## src/rtl/ram_loader.sv

```systemverilog
// Loads a byte stream into consecutive RAM words from address 0, then optionally
// reads every word back and compares the additive checksum of what was written.
module ram_loader #(
    parameter int ADDR_W    = 4,
    parameter int NUM_WORDS = 16,
    parameter int VERIFY_EN = 1,
    parameter int RD_WAIT   = 2
) (
    input  logic              clk,
    input  logic              reset_n,
    input  logic              start,
    input  logic              abort,
    input  logic              byte_valid,
    input  logic [7:0]        byte_data,
    output logic              byte_ready,
    output logic              ram_we,
    output logic              ram_oe,
    output logic [ADDR_W-1:0] ram_address,
    output logic [7:0]        ram_data_in,
    input  logic [7:0]        ram_data_out,
    output logic              busy,
    output logic              done,
    output logic              error,
    output logic [7:0]        checksum
);

    localparam int WAIT_W = (RD_WAIT > 1) ? $clog2(RD_WAIT) : 1;
    localparam logic [ADDR_W-1:0] LAST_ADDR = ADDR_W'(NUM_WORDS - 1);
    localparam logic [WAIT_W-1:0] LAST_WAIT = WAIT_W'(RD_WAIT - 1);

    typedef enum logic [2:0] {
        S_IDLE,
        S_LOAD_WAIT,
        S_WRITE,
        S_READ,
        S_DONE
    } state_t;

    state_t            state_q, state_d;
    logic [ADDR_W-1:0] addr_q, addr_d;
    logic [7:0]        wdata_q, wdata_d;
    logic [7:0]        csum_q, csum_d;
    logic [7:0]        rsum_q, rsum_d;
    logic [WAIT_W-1:0] wait_q, wait_d;
    logic              we_q, we_d;
    logic              oe_q, oe_d;
    logic              busy_q, busy_d;
    logic              done_q, done_d;
    logic              err_q, err_d;
    logic [7:0]        rsum_next;

    function automatic logic [7:0] add_mod256(input logic [7:0] a, input logic [7:0] b);
        return a + b;
    endfunction

    // State and registered outputs
    always_ff @(posedge clk or negedge reset_n) begin
        if (!reset_n) begin
            state_q <= S_IDLE;
            addr_q  <= '0;
            wdata_q <= '0;
            csum_q  <= '0;
            rsum_q  <= '0;
            wait_q  <= '0;
            we_q    <= 1'b0;
            oe_q    <= 1'b0;
            busy_q  <= 1'b0;
            done_q  <= 1'b0;
            err_q   <= 1'b0;
        end else begin
            state_q <= state_d;
            addr_q  <= addr_d;
            wdata_q <= wdata_d;
            csum_q  <= csum_d;
            rsum_q  <= rsum_d;
            wait_q  <= wait_d;
            we_q    <= we_d;
            oe_q    <= oe_d;
            busy_q  <= busy_d;
            done_q  <= done_d;
            err_q   <= err_d;
        end
    end

    // Next state; abort beats any transfer or read step in the same cycle
    always_comb begin
        state_d = state_q;
        case (state_q)
            S_IDLE:      if (start) state_d = S_LOAD_WAIT;
            S_LOAD_WAIT: begin
                if (abort)           state_d = S_IDLE;
                else if (byte_valid) state_d = S_WRITE;
            end
            S_WRITE: begin
                if (abort)                  state_d = S_IDLE;
                else if (addr_q != LAST_ADDR) state_d = S_LOAD_WAIT;
                else if (VERIFY_EN != 0)    state_d = S_READ;
                else                        state_d = S_DONE;
            end
            S_READ: begin
                if (abort) state_d = S_IDLE;
                else if (wait_q == LAST_WAIT && addr_q == LAST_ADDR) state_d = S_DONE;
            end
            S_DONE:  state_d = S_IDLE;
            default: state_d = S_IDLE;
        endcase
    end

    assign rsum_next = add_mod256(rsum_q, ram_data_out);

    // Output and datapath next values, derived from the state being entered
    always_comb begin
        addr_d  = addr_q;
        wdata_d = wdata_q;
        csum_d  = csum_q;
        rsum_d  = rsum_q;
        wait_d  = wait_q;
        err_d   = err_q;
        we_d    = (state_d == S_WRITE);
        oe_d    = (state_d == S_READ);
        busy_d  = (state_d == S_LOAD_WAIT) || (state_d == S_WRITE) || (state_d == S_READ);
        done_d  = (state_d == S_DONE);
        if (abort && state_q != S_IDLE) begin
            err_d = 1'b1;
        end else begin
            case (state_q)
                S_IDLE: begin
                    if (start) begin
                        addr_d = '0;
                        csum_d = '0;
                        rsum_d = '0;
                        wait_d = '0;
                        err_d  = 1'b0;
                    end
                end
                S_LOAD_WAIT: begin
                    if (byte_valid) begin
                        wdata_d = byte_data;
                        csum_d  = add_mod256(csum_q, byte_data);
                    end
                end
                S_WRITE: begin
                    if (addr_q != LAST_ADDR) begin
                        addr_d = addr_q + 1'b1;
                    end else if (VERIFY_EN != 0) begin
                        addr_d = '0;
                        wait_d = '0;
                    end
                end
                S_READ: begin
                    if (wait_q == LAST_WAIT) begin
                        wait_d = '0;
                        rsum_d = rsum_next;
                        if (addr_q != LAST_ADDR) addr_d = addr_q + 1'b1;
                        else                     err_d  = err_q | (rsum_next != csum_q);
                    end else begin
                        wait_d = wait_q + 1'b1;
                    end
                end
                default: ;
            endcase
        end
    end

    assign byte_ready  = (state_q == S_LOAD_WAIT);
    assign ram_we      = we_q;
    assign ram_oe      = oe_q;
    assign ram_address = addr_q;
    assign ram_data_in = wdata_q;
    assign busy        = busy_q;
    assign done        = done_q;
    assign error       = err_q;
    assign checksum    = csum_q;

endmodule

```

## config.mk

```make
export PLATFORM = asap7
export DESIGN_NAME = ram_loader
export DESIGN_NICKNAME = d
export VERILOG_FILES = /design/src/rtl/ram_loader.sv
export SDC_FILE = /design/constraint.sdc
export NUM_CORES = 1
export LEC_CHECK = 0
export ABC_AREA = 1
export BUFFER_PORTS_ARGS = -buffer_cell BUFx2_ASAP7_75t_R
export CORE_ASPECT_RATIO = 1.1
export CORE_MARGIN = 1.2
export CORE_UTILIZATION = 45
export CORNER = TC
export DETAILED_ROUTE_END_ITERATION = 6
export PLACE_DENSITY = 0.66
export SLEW_MARGIN = 10
export SYNTH_ARGS = -nofsm -noshare
export SYNTH_HDL_FRONTEND = slang
export SYNTH_SLANG_ARGS = --single-unit
```

## constraint.sdc

```tcl
# times in ps, capacitances in fF
create_clock -name clk -period 755 [get_ports clk]
set_clock_uncertainty 20 [all_clocks]
set_input_delay 151 -clock clk [delete_from_list [all_inputs] [get_ports clk]]
set_output_delay 151 -clock clk [all_outputs]
set_load 5 [all_outputs]
```

## asap7_excerpts/config.mk

```make
# Excerpt of asap7/config.mk
# A value set with ?= is a default, which the design's own settings replace.
export DONT_USE_CELLS          = *x1p*_ASAP7* *xp*_ASAP7*
export DONT_USE_CELLS          += SDF* ICG*
export MIN_ROUTING_LAYER       ?= M2
export MIN_CLK_ROUTING_LAYER   ?= M4
export MAX_ROUTING_LAYER       ?= M7
```

## asap7_excerpts/tech.lef

```lef
# Excerpt of asap7/lef/asap7_tech_1x_201209.lef
LAYER M1
  TYPE ROUTING ;
  DIRECTION VERTICAL ;
  PITCH 0.036 ;
  WIDTH 0.018 ;
END M1
LAYER M2
  TYPE ROUTING ;
  DIRECTION HORIZONTAL ;
  WIDTH 0.018 ;
  PITCH 0.045 0.036 ;
END M2
LAYER M3
  TYPE ROUTING ;
  DIRECTION VERTICAL ;
  PITCH 0.036 ;
  WIDTH 0.018 ;
END M3
LAYER M4
  TYPE ROUTING ;
  DIRECTION HORIZONTAL ;
  PITCH 0.048 ;
  WIDTH 0.024 ;
END M4
LAYER M5
  TYPE ROUTING ;
  DIRECTION VERTICAL ;
  PITCH 0.048 ;
  WIDTH 0.024 ;
END M5
LAYER M6
  TYPE ROUTING ;
  DIRECTION HORIZONTAL ;
  PITCH 0.064 ;
  WIDTH 0.032 ;
END M6
LAYER M7
  TYPE ROUTING ;
  DIRECTION VERTICAL ;
  PITCH 0.064 ;
  WIDTH 0.032 ;
  TYPE ROUTING ;
  DIRECTION VERTICAL ;
END M7
# Excerpt of asap7/lef/asap7sc7p5t_28_R_1x_220121a.lef
SITE asap7sc7p5t
  CLASS CORE ;
  SIZE 0.054 BY 0.270 ;
END asap7sc7p5t
```

## asap7_excerpts/setRC.tcl

```tcl
# Excerpt of asap7/setRC.tcl
# kohm/um and fF/um, for estimates until the routed wires are extracted.
set_layer_rc -layer M2 -resistance 4.62311E-02 -capacitance 1.84542E-01
set_layer_rc -layer M3 -resistance 3.63251E-02 -capacitance 1.53955E-01
set_layer_rc -layer M4 -resistance 2.03083E-02 -capacitance 1.89434E-01
set_layer_rc -layer M5 -resistance 1.93005E-02 -capacitance 1.71593E-01
set_layer_rc -layer M6 -resistance 1.18619E-02 -capacitance 1.76146E-01
set_layer_rc -layer M7 -resistance 1.25311E-02 -capacitance 1.47030E-01
set_wire_rc -signal -resistance 3.23151E-02 -capacitance 1.73323E-01
set_wire_rc -clock -resistance 5.13971E-02 -capacitance 1.44549E-01
```

## asap7_excerpts/cells.lib

```liberty
/* Excerpt of the cell library that the flow read, with its values unchanged. It holds, for a
   selection of cell families, the type with the most instances after synthesis of run 1. It also
   covers part of the worst setup path after synthesis of run 1. Delay tables are given for some
   arcs of that path, cut to the rows and columns near its slews and loads. Of an arc's conditions,
   only those that set its delay on the path are kept. All files have the units and conditions of
   the first. Everything else is left out. */
/* asap7/lib/NLDM/asap7sc7p5t_AO_RVT_TT_nldm_211120.lib.gz */
library (asap7sc7p5t_AO_RVT_TT_nldm_211120) {
  delay_model : table_lookup;
  capacitive_load_unit (1,ff);
  leakage_power_unit : "1pW";
  time_unit : "1ps";
  voltage_unit : "1V";
  input_threshold_pct_fall : 50;
  input_threshold_pct_rise : 50;
  nom_temperature : 25;
  nom_voltage : 0.7;
  output_threshold_pct_fall : 50;
  output_threshold_pct_rise : 50;
  slew_lower_threshold_pct_fall : 10;
  slew_lower_threshold_pct_rise : 10;
  slew_upper_threshold_pct_fall : 90;
  slew_upper_threshold_pct_rise : 90;
  operating_conditions (PVT_0P7V_25C) {
    process : 1;
    temperature : 25;
    voltage : 0.7;
  }
  lu_table_template (delay_template_7x7_x1) {
    variable_1 : input_net_transition;
    variable_2 : total_output_net_capacitance;
  }
  cell (AO22x1_ASAP7_75t_R) {
    area : 0.13122;
    pin (Y) {
      direction : output;
      function : "(A1 * A2) + (B1 * B2)";
      timing () {
        related_pin : "B1";
        timing_sense : positive_unate;
        timing_type : combinational;
        when : "(!A1 * A2 * B2)";
        cell_rise (delay_template_7x7_x1) {
          index_1 ("5, 10");
          index_2 ("0.72, 1.44, 2.88");
          values ( \
            "20.458, 24.0778, 30.3711", \
            "21.5785, 25.1825, 31.4919" \
          );
        }
      }
    }
    pin (A1) {
      direction : input;
      capacitance : 0.373286;
    }
    pin (A2) {
      direction : input;
      capacitance : 0.408576;
    }
    pin (B1) {
      direction : input;
      capacitance : 0.396932;
    }
    pin (B2) {
      direction : input;
      capacitance : 0.423442;
    }
  }
}
/* asap7/lib/NLDM/asap7sc7p5t_INVBUF_RVT_TT_nldm_220122.lib.gz */
library (asap7sc7p5t_INVBUF_RVT_TT_nldm_211120) {
  lu_table_template (delay_template_7x7_x1) {
    variable_1 : input_net_transition;
    variable_2 : total_output_net_capacitance;
  }
  cell (INVx1_ASAP7_75t_R) {
    area : 0.04374;
    leakage_power () {
      value : 51.1588;
    }
    pin (Y) {
      direction : output;
      function : "!A";
      timing () {
        related_pin : "A";
        timing_sense : negative_unate;
        timing_type : combinational;
        cell_fall (delay_template_7x7_x1) {
          index_1 ("40, 80, 160");
          index_2 ("0.72, 1.44, 2.88, 5.76");
          values ( \
            "13.269, 17.8226, 24.5832, 35.049", \
            "17.3575, 23.7179, 33.1966, 47.1425", \
            "22.5185, 31.2389, 44.3655, 63.7283" \
          );
        }
      }
    }
    pin (A) {
      direction : input;
      capacitance : 0.619928;
    }
  }
}
/* asap7/lib/NLDM/asap7sc7p5t_OA_RVT_TT_nldm_211120.lib.gz */
library (asap7sc7p5t_OA_RVT_TT_nldm_211120) {
  lu_table_template (delay_template_7x7_x1) {
    variable_1 : input_net_transition;
    variable_2 : total_output_net_capacitance;
  }
  cell (OA21x2_ASAP7_75t_R) {
    area : 0.10206;
    pin (Y) {
      direction : output;
      function : "(A1 * B) + (A2 * B)";
      timing () {
        related_pin : "B";
        timing_sense : positive_unate;
        timing_type : combinational;
        when : "(A1 * !A2)";
        cell_rise (delay_template_7x7_x1) {
          index_1 ("20, 40");
          index_2 ("1.44, 2.88");
          values ( \
            "25.2324, 28.9025", \
            "29.2952, 33.0099" \
          );
        }
      }
    }
    pin (A1) {
      direction : input;
      capacitance : 0.554684;
    }
    pin (A2) {
      direction : input;
      capacitance : 0.584891;
    }
    pin (B) {
      direction : input;
      capacitance : 0.572654;
    }
  }
  cell (OAI21x1_ASAP7_75t_R) {
    area : 0.11664;
    leakage_power () {
      value : 140.085;
    }
    pin (Y) {
      direction : output;
      function : "(!A1 * !A2) + (!B)";
    }
    pin (A1) {
      direction : input;
      capacitance : 1.1124;
    }
    pin (A2) {
      direction : input;
      capacitance : 0.952497;
    }
    pin (B) {
      direction : input;
      capacitance : 1.25069;
    }
  }
}
/* asap7/lib/NLDM/asap7sc7p5t_SEQ_RVT_TT_nldm_220123.lib */
library (asap7sc7p5t_SEQ_RVT_TT_nldm_220123) {
  cell (DFFASRHQNx1_ASAP7_75t_R) {
    area : 0.37908;
    leakage_power () {
      value : 288.555;
    }
    pin (QN) {
      direction : output;
      function : "IQN";
    }
    pin (CLK) {
      direction : input;
      capacitance : 0.462899;
    }
    pin (D) {
      direction : input;
      capacitance : 0.561679;
    }
    pin (RESETN) {
      direction : input;
      capacitance : 0.73979;
    }
    pin (SETN) {
      direction : input;
      capacitance : 1.07945;
    }
    ff (IQN,IQNN) {
      clear : "!SETN";
      clocked_on : "CLK";
      next_state : "!D";
      preset : "!RESETN";
    }
  }
}
/* asap7/lib/NLDM/asap7sc7p5t_SIMPLE_RVT_TT_nldm_211120.lib.gz */
library (asap7sc7p5t_SIMPLE_RVT_TT_nldm_211120) {
  lu_table_template (delay_template_7x7_x1) {
    variable_1 : input_net_transition;
    variable_2 : total_output_net_capacitance;
  }
  cell (MAJx2_ASAP7_75t_R) {
    area : 0.13122;
    pin (Y) {
      direction : output;
      function : "(A * B) + (A * C) + (B * C)";
      timing () {
        related_pin : "C";
        timing_sense : positive_unate;
        timing_type : combinational;
        when : "(!A * B)";
        cell_fall (delay_template_7x7_x1) {
          index_1 ("20, 40");
          index_2 ("1.44, 2.88");
          values ( \
            "31.6061, 35.1627", \
            "36.8218, 40.3671" \
          );
        }
      }
    }
    pin (A) {
      direction : input;
      capacitance : 0.597618;
    }
    pin (B) {
      direction : input;
      capacitance : 1.12771;
    }
    pin (C) {
      direction : input;
      capacitance : 0.95901;
    }
  }
  cell (NAND2x1_ASAP7_75t_R) {
    area : 0.08748;
    leakage_power () {
      value : 91.2355;
    }
    pin (Y) {
      direction : output;
      function : "(!A) + (!B)";
      timing () {
        related_pin : "A";
        timing_sense : negative_unate;
        timing_type : combinational;
        cell_rise (delay_template_7x7_x1) {
          index_1 ("5, 10");
          index_2 ("0.72, 1.44, 2.88, 5.76");
          values ( \
            "10.3771, 13.3413, 19.1228, 30.5845", \
            "12.0925, 15.154, 20.9162, 32.3863" \
          );
        }
      }
    }
    pin (A) {
      direction : input;
      capacitance : 0.990183;
    }
    pin (B) {
      direction : input;
      capacitance : 0.990331;
    }
  }
  cell (NOR2x1_ASAP7_75t_R) {
    area : 0.08748;
    leakage_power () {
      value : 82.0628;
    }
    pin (Y) {
      direction : output;
      function : "(!A * !B)";
    }
    pin (A) {
      direction : input;
      capacitance : 1.00136;
    }
    pin (B) {
      direction : input;
      capacitance : 1.01718;
    }
  }
}
```

Word level (Yosys, flattened, before mapping)
Cells that the tools add are included.
Widths: inputs -> output; s select.
Word-level totals
  ROM bits: 0
  flip-flop bits (word level): 37
  word-level logic and storage cells: 77
  input bits: 21
  output and inout port bits: 26
  memory bits (writable): 0
  memories kept: 0
  bits in latches: 0
Cells by class
  $add $sub $neg: 4
  divide/modulo/power cells: 0
  equality and inequality tests: 18
  reductions and logical operators: 16
  shift-type cells: 0
  mux-type cells: 26
  multipliers: 0
  bitwise gates (word level): 2
  magnitude comparators: 0
Operator list (count)
  $pmux 8 s2: 2
  $mux 8: 3
  $add 8x8->8: 2
  $mux 4: 4
  $reduce_and 4->1: 4
  $mux 3: 5
  $eq 3x2->1 const B: 4
  $pmux 3 s4: 1
  $pmux 4 s3: 1
  $ne 2x2->1 const B: 5
  $ne 3x3->1 const B: 3
  $reduce_bool 3->1: 3
  $ne 8x8->1: 1
  $eq 3x1->1 const B: 2
  $mux 1: 6
  $reduce_and 5->1: 1
  $add 4x1->4 const B: 1
  $eq 4x4->1 const B: 1
  $mux 2: 2
  $ne 4x4->1 const B: 1
  $reduce_bool 2->1: 2
  $eq 3x3->1 const B: 1
  $logic_not 3->1: 1
  $pmux 1 s3: 1
  other kinds (7): 9

Logic depth before layout (Yosys ltp)
Gate-level depths: netlist of run 1.
  word-level depth: 8
  gate-level depth with buffers: 13
  gate-level depth less buffers: 13

Worst setup path before layout of run 1
No wires, ideal clock.
  path kind: input to register
  from: in byte_data[0]
  to: reg csum_q[7], in the netlist checksum[7]
  arrival: 405.6 ps
  required time: 713.7 ps
  buffers on the path: 0
  slack: 308.2 ps
  stages on the path: 11
  setup time: 21.3 ps
  cell sequence: NAND2x1 -> OA21x2 -> OAI22x1 -> FAx1 -> INVx1 -> FAx1 -> INVx1 -> MAJx2 -> AO21x1 -> XOR2x2 -> AO22x1
On the way
  cells in the longest elaborated chain, start to end: 3
RTL lines
  start, declared: RTL line 14  | input logic [7:0] byte_data,
  $add 8x8->8: RTL line 53  | return a + b;
  $mux 8: RTL line 137  | if (byte_valid) begin
  $pmux 8 s2: RTL line 126  | case (state_q)
  end signal, assigned: RTL line 74  | csum_q <= csum_d;
  end, declared: RTL line 42  | logic [7:0] csum_q, csum_d;
Every way passes these cells. The select of a mux whose other input is x is not followed.
A chain may end at the register's enable or synchronous reset.

Worst setup path after layout of run 1
  from: in abort
  to: reg csum_q[1], in the netlist checksum[1]
On the way
  cells in the longest elaborated chain, start to end: 3
RTL lines
  start, declared: RTL line 12  | input logic abort,
  $logic_and 1x1->1: RTL line 123  | if (abort && state_q != S_IDLE) begin
  $not 1->1 (no line)
  $reduce_and 4->1 (no line)
Every way passes these cells.

Cells and area after synthesis of run 1, for the excerpt's cell types
Cells by type
  INVx1: count 68, area 2.974 um2
  DFFASRHQNx1: count 36, area 13.647 um2
  NOR2x1: count 35, area 3.062 um2
  NAND2x1: count 33, area 2.887 um2
  OAI21x1: count 22, area 2.566 um2
  AO22x1: count 7, area 0.919 um2
  OA21x2: count 4, area 0.408 um2
  MAJx2: count 1, area 0.131 um2
  other types (23): count 118, area 13.734 um2
  all cells: count 324, area 40.328 um2

Cell delays on the worst setup path before layout of run 1
No wires, ideal clock.
Start of the path
  path kind: input to register
  input arrival: 151.0 ps
Arc by arc
  NAND2x1: arc A -> Y, edges fall -> rise, input slew 0.0 ps, fanout 3, load capacitance 2.62 fF, cell delay 16.3 ps, output arrival 167.3 ps
  OA21x2: arc B -> Y, edges rise -> rise, input slew 36.3 ps, fanout 1, load capacitance 1.05 fF, cell delay 27.6 ps, output arrival 194.8 ps
  OAI22x1: arc A1 -> Y, edges rise -> fall, input slew 11.9 ps, fanout 1, load capacitance 1.49 fF, cell delay 13.7 ps, output arrival 208.5 ps
  FAx1: arc CI -> CON, edges fall -> rise, input slew 22.4 ps, fanout 1, load capacitance 0.62 fF, cell delay 23.0 ps, output arrival 231.5 ps
  INVx1: arc A -> Y, edges rise -> fall, input slew 43.0 ps, fanout 1, load capacitance 1.49 fF, cell delay 18.5 ps, output arrival 250.1 ps
  FAx1: arc CI -> CON, edges fall -> rise, input slew 20.3 ps, fanout 2, load capacitance 2.11 fF, cell delay 34.4 ps, output arrival 284.5 ps
  INVx1: arc A -> Y, edges rise -> fall, input slew 63.8 ps, fanout 1, load capacitance 0.96 fF, cell delay 17.6 ps, output arrival 302.0 ps
  MAJx2: arc C -> Y, edges fall -> fall, input slew 20.0 ps, fanout 1, load capacitance 0.55 fF, cell delay 29.4 ps, output arrival 331.4 ps
  AO21x1: arc A1 -> Y, edges fall -> fall, input slew 10.7 ps, fanout 1, load capacitance 0.92 fF, cell delay 22.2 ps, output arrival 353.7 ps
  XOR2x2: arc A -> Y, edges fall -> rise, input slew 11.3 ps, fanout 1, load capacitance 0.40 fF, cell delay 31.5 ps, output arrival 385.1 ps
  AO22x1: arc B1 -> Y, edges rise -> rise, input slew 8.3 ps, fanout 1, load capacitance 0.56 fF, cell delay 20.4 ps, output arrival 405.6 ps
At the end point
  arrival: 405.6 ps
  required time: 713.7 ps
  slack: 308.2 ps

==> summary.txt, run 1 <==
Worst setup path
  – Worst Reg-to-Reg Cells: 6
  – CP Class: in2reg
  – Capturing point of the worst reg2reg path: checksum[1]
  – CP max FO: 22
  – Startpoint Class: primary input
  – Critical path required time: 771 ps
  – CP endpoint kind: flip-flop
  – WP data arrival: 464 ps
  – Reg2reg setup slack: 333 ps
  – Worst flop-to-flop path startpoint: state_q[0]

STA
  – Final Max Slew Viols: 0
  – Hold Vio Cnt, Final: 0
  – Tcrit/Tclk final: 59.3%
  – Final setup violation count: 0
  – Fmax: 2230 MHz
  – RSZ-0062 raised after global routing: no
  – TNS Setup: 0 ps
  – Fin crit period: 448 ps
  – Tightest Pin Transition: 186 ps
  – Slew HR: 41.9%

Route
  – Vias: 2882
  – Final ANT Viol Nets: 0
  – Post-DR wirelength/cell: 1.54 um
  – Initial drt markers: 54
  – Final wirelength: 741 um
  – DRC viols: 0
  – Via density: 5.99
  – Count of TritonRoute iterations in the first routing pass: 3

GRT
  – GR Util All Layers: 6.71%
  – Largest net degree at the start of global routing: 37
  – Vias in the first global route: 2821
  – First-pass GRT wire length: 1260 um
  – GR Overflow Total: 0

Clock tree
  – CTS tree: built
  – CTS buffer count: 5
  – Clk root buf: BUFx2
  – Resize count post-CTS: 0
  – Skew-Pair Late Insertion Delay: 54 ps
  – Clock slew at reported path FFs: 37 ps
  – H-tree lvl count: 2
  – Clock Tree Buf Depth: 2
  – # hold bufs at CTS: 0
  – Postcts setup bufs: 0
  – Clock sinks: 36

Placed design
  – Hpwl dp: 609 um
  – Final GP Congestion: 0.529
  – Cells after DPL: 473
  – IO buf count: 46
  – Placed cell area: 47.0 sq um

Yosys
  – Ys async rst share: 100%
  – Register bit total from synthesis: 36
  – Synth area leader: DFFASRHQNx1
  – Synthesized instance count: 324
  – Ys Warns: 1
  – Mapped Area: 40.3 sq um
  – Synth top cells by count: INVx1, DFFASRHQNx1, NOR2x1
  – Register area share after synthesis: 33.8%
  – Syn avg cell area: 0.124 sq um
  – Library cells used by synthesis: 31
  – Dominant cells by area after synthesis: DFFASRHQNx1, NOR2x1, INVx1
  – Synth top area share: 33.8%
  – Post-synth top flop: DFFASRHQNx1
  – Count leader, synth: INVx1

Floorplan
  – Starting Density: 46.3%
  – Row Count: 36
  – Die area: 141 sq um
  – Core Region: 87.1 sq um
  – Die H: 12.3 um
  – DIE WIDTH: 11.4 um
  – I/O pin total: 47

Finish
  – Post-layout instance area: 47.9 sq um
  – ANT cells: 0
  – Nets: 434
  – Layout cell share with drive strength beyond 1: 23.2%
  – Finished Layout Cells: 481
  – Synth-to-Final Area Change: 18.7%

Flow run
  – Max-cap viol count: 0

Power and ir drop
  – Worst VDD drop: 1.64 mV
  – Pwr dens: 5230 nW/um^2
  – Static Leakage: 31.9 nW

Worst hold path
  – Worst hold path stage count: 1
  – Hold_sp: checksum[3]
  – Hold Crit Endpoint: checksum[3]
  – Worst min path class: reg2reg

Run status
  – Status: completed
worst max-delay path: stages:
cell and delay (ps):
BUFx2 21, INVx1 19, AND5x1 114, NOR2x1 74, INVx2 34, AND3x1 31
AO21x1 16
layer usage:
metal | GRT usage [%] | up-vias | routed length, um
M7 | 0 | - | 0
M6 | 0 | 0 | 0
M5 | 1.79 | 0 | 27
M4 | 1.75 | 30 | 50
M3 | 15.0 | 127 | 393
M2 | 13.9 | 1576 | 271
M1 | - | 1149 | -
area by class of cell:
class                      instances  area (sq um)
tap                               72          2.10
timing repair buffer              46          3.35
multi-input combinational        209          23.0
fill                             513          39.2
clock buffer                       7         0.744
inverter                          74          3.37
sequential                        36          13.6
tie                               36          1.57
clock inverter                     1         0.117
metrics by stage:
stage / hold WS [ps] / utilization [%] / worst slack, ps / total power [mW]
after global placement: 43.1 / 54.0 / 257 / 0.214
after floorplan: 39.7 / - / 308 / 0.187
after detailed placement: 43.4 / 54.0 / 251 / 0.215
after global routing: 43.8 / 55.0 / 297 / 0.261
after CTS: 40.6 / 55.0 / 311 / 0.253
final: 41.1 / 55.0 / 307 / 0.251
kinds of logic after synthesis:
group / after synthesis / synth area share (%)
AND/OR/NAND/NOR: 100 / 23.6
AO/OA/AOI/OAI: 89 / 24.9
buffers and inverters: 78 / 9.07
flip-flops: 36 / 33.8
XOR/XNOR: 14 / 5.60
adder cells (fa/ha/maj): 6 / 2.86
other: 1 / 0.108
flip-flops by register name (all words and copies together) (netlist names):
register     flops
ram_oe           1
ram_data_in      8
busy             1
rsum_q           8
done             1
checksum         8
state_q          2
ram_address      4
ram_we           1
error            1
wait_q           1
layout by cell type, fill, tap and decap left out, types with 4 or more instances in the layout:
| master | n |
|---|---|
| AOI21x1 | 21 |
| TIEHIx1 | 36 |
| OAI21x1 | 22 |
| AOI22x1 | 4 |
| XOR2x2 | 9 |
| OA21x2 | 4 |
| FAx1 | 5 |
| XNOR2x2 | 4 |
| NAND2x2 | 4 |
| NOR2x2 | 4 |
| NOR2x1 | 35 |
| AO22x1 | 7 |
| INVx1 | 68 |
| DFFASRHQNx1 | 36 |
| NAND2x1 | 33 |
| AO21x1 | 20 |
| INVx2 | 4 |
| AND2x2 | 8 |
| AND3x1 | 8 |
| AO32x1 | 7 |
| BUFx2 | 51 |
how the worst max path moves through the flow:
stage | slack [ps] | cells after the start | start | endpoint
2_1_floorplan | 308 | 11 | byte_data[0] | checksum[7]
3_5_place_dp | 251 | 7 | abort | checksum[1]
3_3_place_gp | 257 | 7 | abort | checksum[1]
6_report | 307 | 7 | abort | checksum[1]
5_1_grt | 297 | 7 | abort | checksum[5]
4_1_cts | 311 | 7 | abort | checksum[1]
report_power, final:
part	internal (mW)	switching [mW]
logic	0.0528	0.0809
registers	0.0637	0.0148
clock network	0.0177	0.0207
total	0.134	0.116
Note: power is estimated with default switching activity, not from simulation.
==> run 2: changes to the inputs <==
clock period = 455 ps   (was 755 ps; I/O delays follow)
==> summary.txt, run 2 (synthesis results as in run 1) <==
Placed design
  – DP Worst Slack: 36.9 ps (-214 ps)
  – IO buf count: 46 (unchanged)
  – Final GP Congestion: 0.544 (+2.7%)
  – Hpwl dp: 604 um (-0.90%)

STA
  – RSZ-0062 raised after global routing: no
  – Final WS setup: 67.4 ps (-240 ps)
  – Fmax: 2580 MHz
  – TNS Setup: 0 ps (unchanged)
  – Tightest Pin Transition: 169 ps (-16.8 ps)
  – Final Max Slew Viols: 0 (unchanged)
  – Tcrit/Tclk final: 85.2%
  – Fin crit period: 388 ps
  – Final setup violation count: 0 (unchanged)
  – Hold Vio Cnt, Final: 0 (unchanged)
  – Slew HR: 47.1% (+5.3 points)

Route
  – Initial drt markers: 76 (+41%)
  – Vias: 2873 (-0.31%)
  – Final ANT Viol Nets: 0 (unchanged)
  – Post-DR wirelength/cell: 1.53 um (-0.48%)
  – DRC viols: 0 (unchanged)
  – Final wirelength: 739 um (-0.27%)
  – Count of TritonRoute iterations in the first routing pass: 4 (+1)
  – Via density: 5.96 (-0.52%)

Finish
  – Nets: 435 (+0.23%)
  – Most common cell after layout, fill and taps aside: INVx1
  – Layout cell share with drive strength beyond 1: 23.4% (+0.19 points)
  – Synth-to-Final Area Change: 18.5%
  – Fill cell count: 502 (-2.1%)
  – Most frequent cells in the layout: INVx1, BUFx2, DFFASRHQNx1, TIEHIx1, NOR2x1
  – ANT cells: 0 (unchanged)

Clock tree
  – Clock sinks: 36 (unchanged)
  – CTS buffer count: 5 (unchanged)
  – Clk root buf: BUFx2
  – Clock Tree Buf Depth: 2 (unchanged)
  – # hold bufs at CTS: 0 (unchanged)
  – Resize count post-CTS: 0 (unchanged)
  – Postcts setup bufs: 0 (unchanged)
  – Clock slew at reported path FFs: 36 ps (about the same)
  – Skew-Pair Late Insertion Delay: 54 ps (about the same)
  – H-tree lvl count: 2 (unchanged)
  – CTS tree: built

GRT
  – Largest net degree at the start of global routing: 37 (unchanged)
  – Vias in the first global route: 2912 (+3.2%)
  – GR Overflow Total: 0 (unchanged)
  – GR Util All Layers: 6.63% (-0.085 points)
  – First-pass GRT wire length: 1270 um (+0.64%)

Worst setup path
  – Worst Reg-to-Reg Cells: 12 (+6)
  – Critical path required time: 472 ps (-299 ps)
  – CP Class: reg2reg
  – Startpoint Class: flip-flop
  – CP max FO: 4 (-82%)
  – WP data arrival: 404 ps (-59 ps)
  – CP endpoint kind: flip-flop

Run status
  – Status: completed

Power and ir drop
  – Worst VDD drop: 2.62 mV (+59%)
  – Final total power: 0.406 mW (+62%)
  – Pwr dens: 8500 nW/um^2 (+62%)
  – Static Leakage: 31.8 nW (-0.37%)

Floorplan
  – DIE WIDTH: 11.4 um (unchanged)
  – I/O pin total: 47 (unchanged)
  – Starting Density: 46.3% (unchanged)
  – Die H: 12.3 um (unchanged)
  – Die area: 141 sq um (unchanged)
  – Core Region: 87.1 sq um (unchanged)
  – Row Count: 36 (unchanged)

Worst hold path
  – Worst hold path stage count: 2 (+1)
  – Worst min path class: in2reg

Flow run
  – Max-cap viol count: 0 (unchanged)
-- run 2: cell count changes in the layout (fill, tap and decap cells not counted) --
cell / before / now
INVx4: 1 / 2
BUFx2: 51 / 52
INVx6: 1 / 0
BUFx10: 1 / 0
BUFx3: 0 / 1
-- run 2: power by group --
part	internal [mW]	switching (mW)
sequential	0.106	0.0243
clock	0.0217	0.0325
combinational	0.0878	0.134
-- run 2: per-stage QoR --
step	instances	area, sq um	hold slack [ps]	utilization [%]
2_1_floorplan	359	41.9	39.7	-
3_3_place_gp	474	47.1	42.5	54.1
3_5_place_dp	474	47.1	42.4	54.1
4_1_cts	482	47.8	31.4	54.9
5_1_grt	482	47.8	29.7	54.9
6_report	482	47.8	33.3	54.9
-- run 2: area by class of cell --
cell class	count	area (sq um)	area share, %
Clock buffer	7	0.612	1.28
Tie cell	36	1.57	3.29
Sequential cell	36	13.6	28.5
Multi-Input combinational cell	209	23.0	48.1
Inverter	74	3.37	7.04
Timing Repair Buffer	47	3.44	7.20
Clock inverter	1	0.0875	0.183
Tap cell	72	2.10	4.39
-- run 2: routing by layer --
| metal | track usage (%) | vias to the layer above | part of all wire [%] | wire length, um |
|---|---|---|---|---|
| M6 | 0 | 0 | 0 | 0 |
| M7 | 0 | - | 0 | 0 |
| M4 | 2.11 | 37 | 6.8 | 50 |
| M2 | 13.6 | 1563 | 37 | 276 |
| M1 | - | 1151 | - | - |
| M3 | 14.7 | 122 | 52 | 385 |
| M5 | 1.62 | 0 | 3.5 | 26 |
-- run 2: worst paths after layout --
path / slack [ps] / to / from
setup / recovery: 67 / checksum[7] / checksum[0]
hold / removal: 33 / ram_data_in[6] / byte_data[6]
setup reg to reg: 67 / checksum[7] / checksum[0]
hold reg to reg: 40 / checksum[3] / checksum[3]
max in group asynchronous: 335 / ram_data_in[5] / reset_n
min in group asynchronous: 42 / ram_address[1] / reset_n
-- run 2: worst max-delay path: stages, from the launching register on --
cell,delay (ps)
DFFASRHQNx1,60
INVx1,20
NAND2x1,26
OA21x2,27
OAI22x1,14
FAx1,24
INVx1,18
FAx1,35
INVx1,19
MAJx2,30
AO21x1,22
XOR2x2,32
AO22x1,21
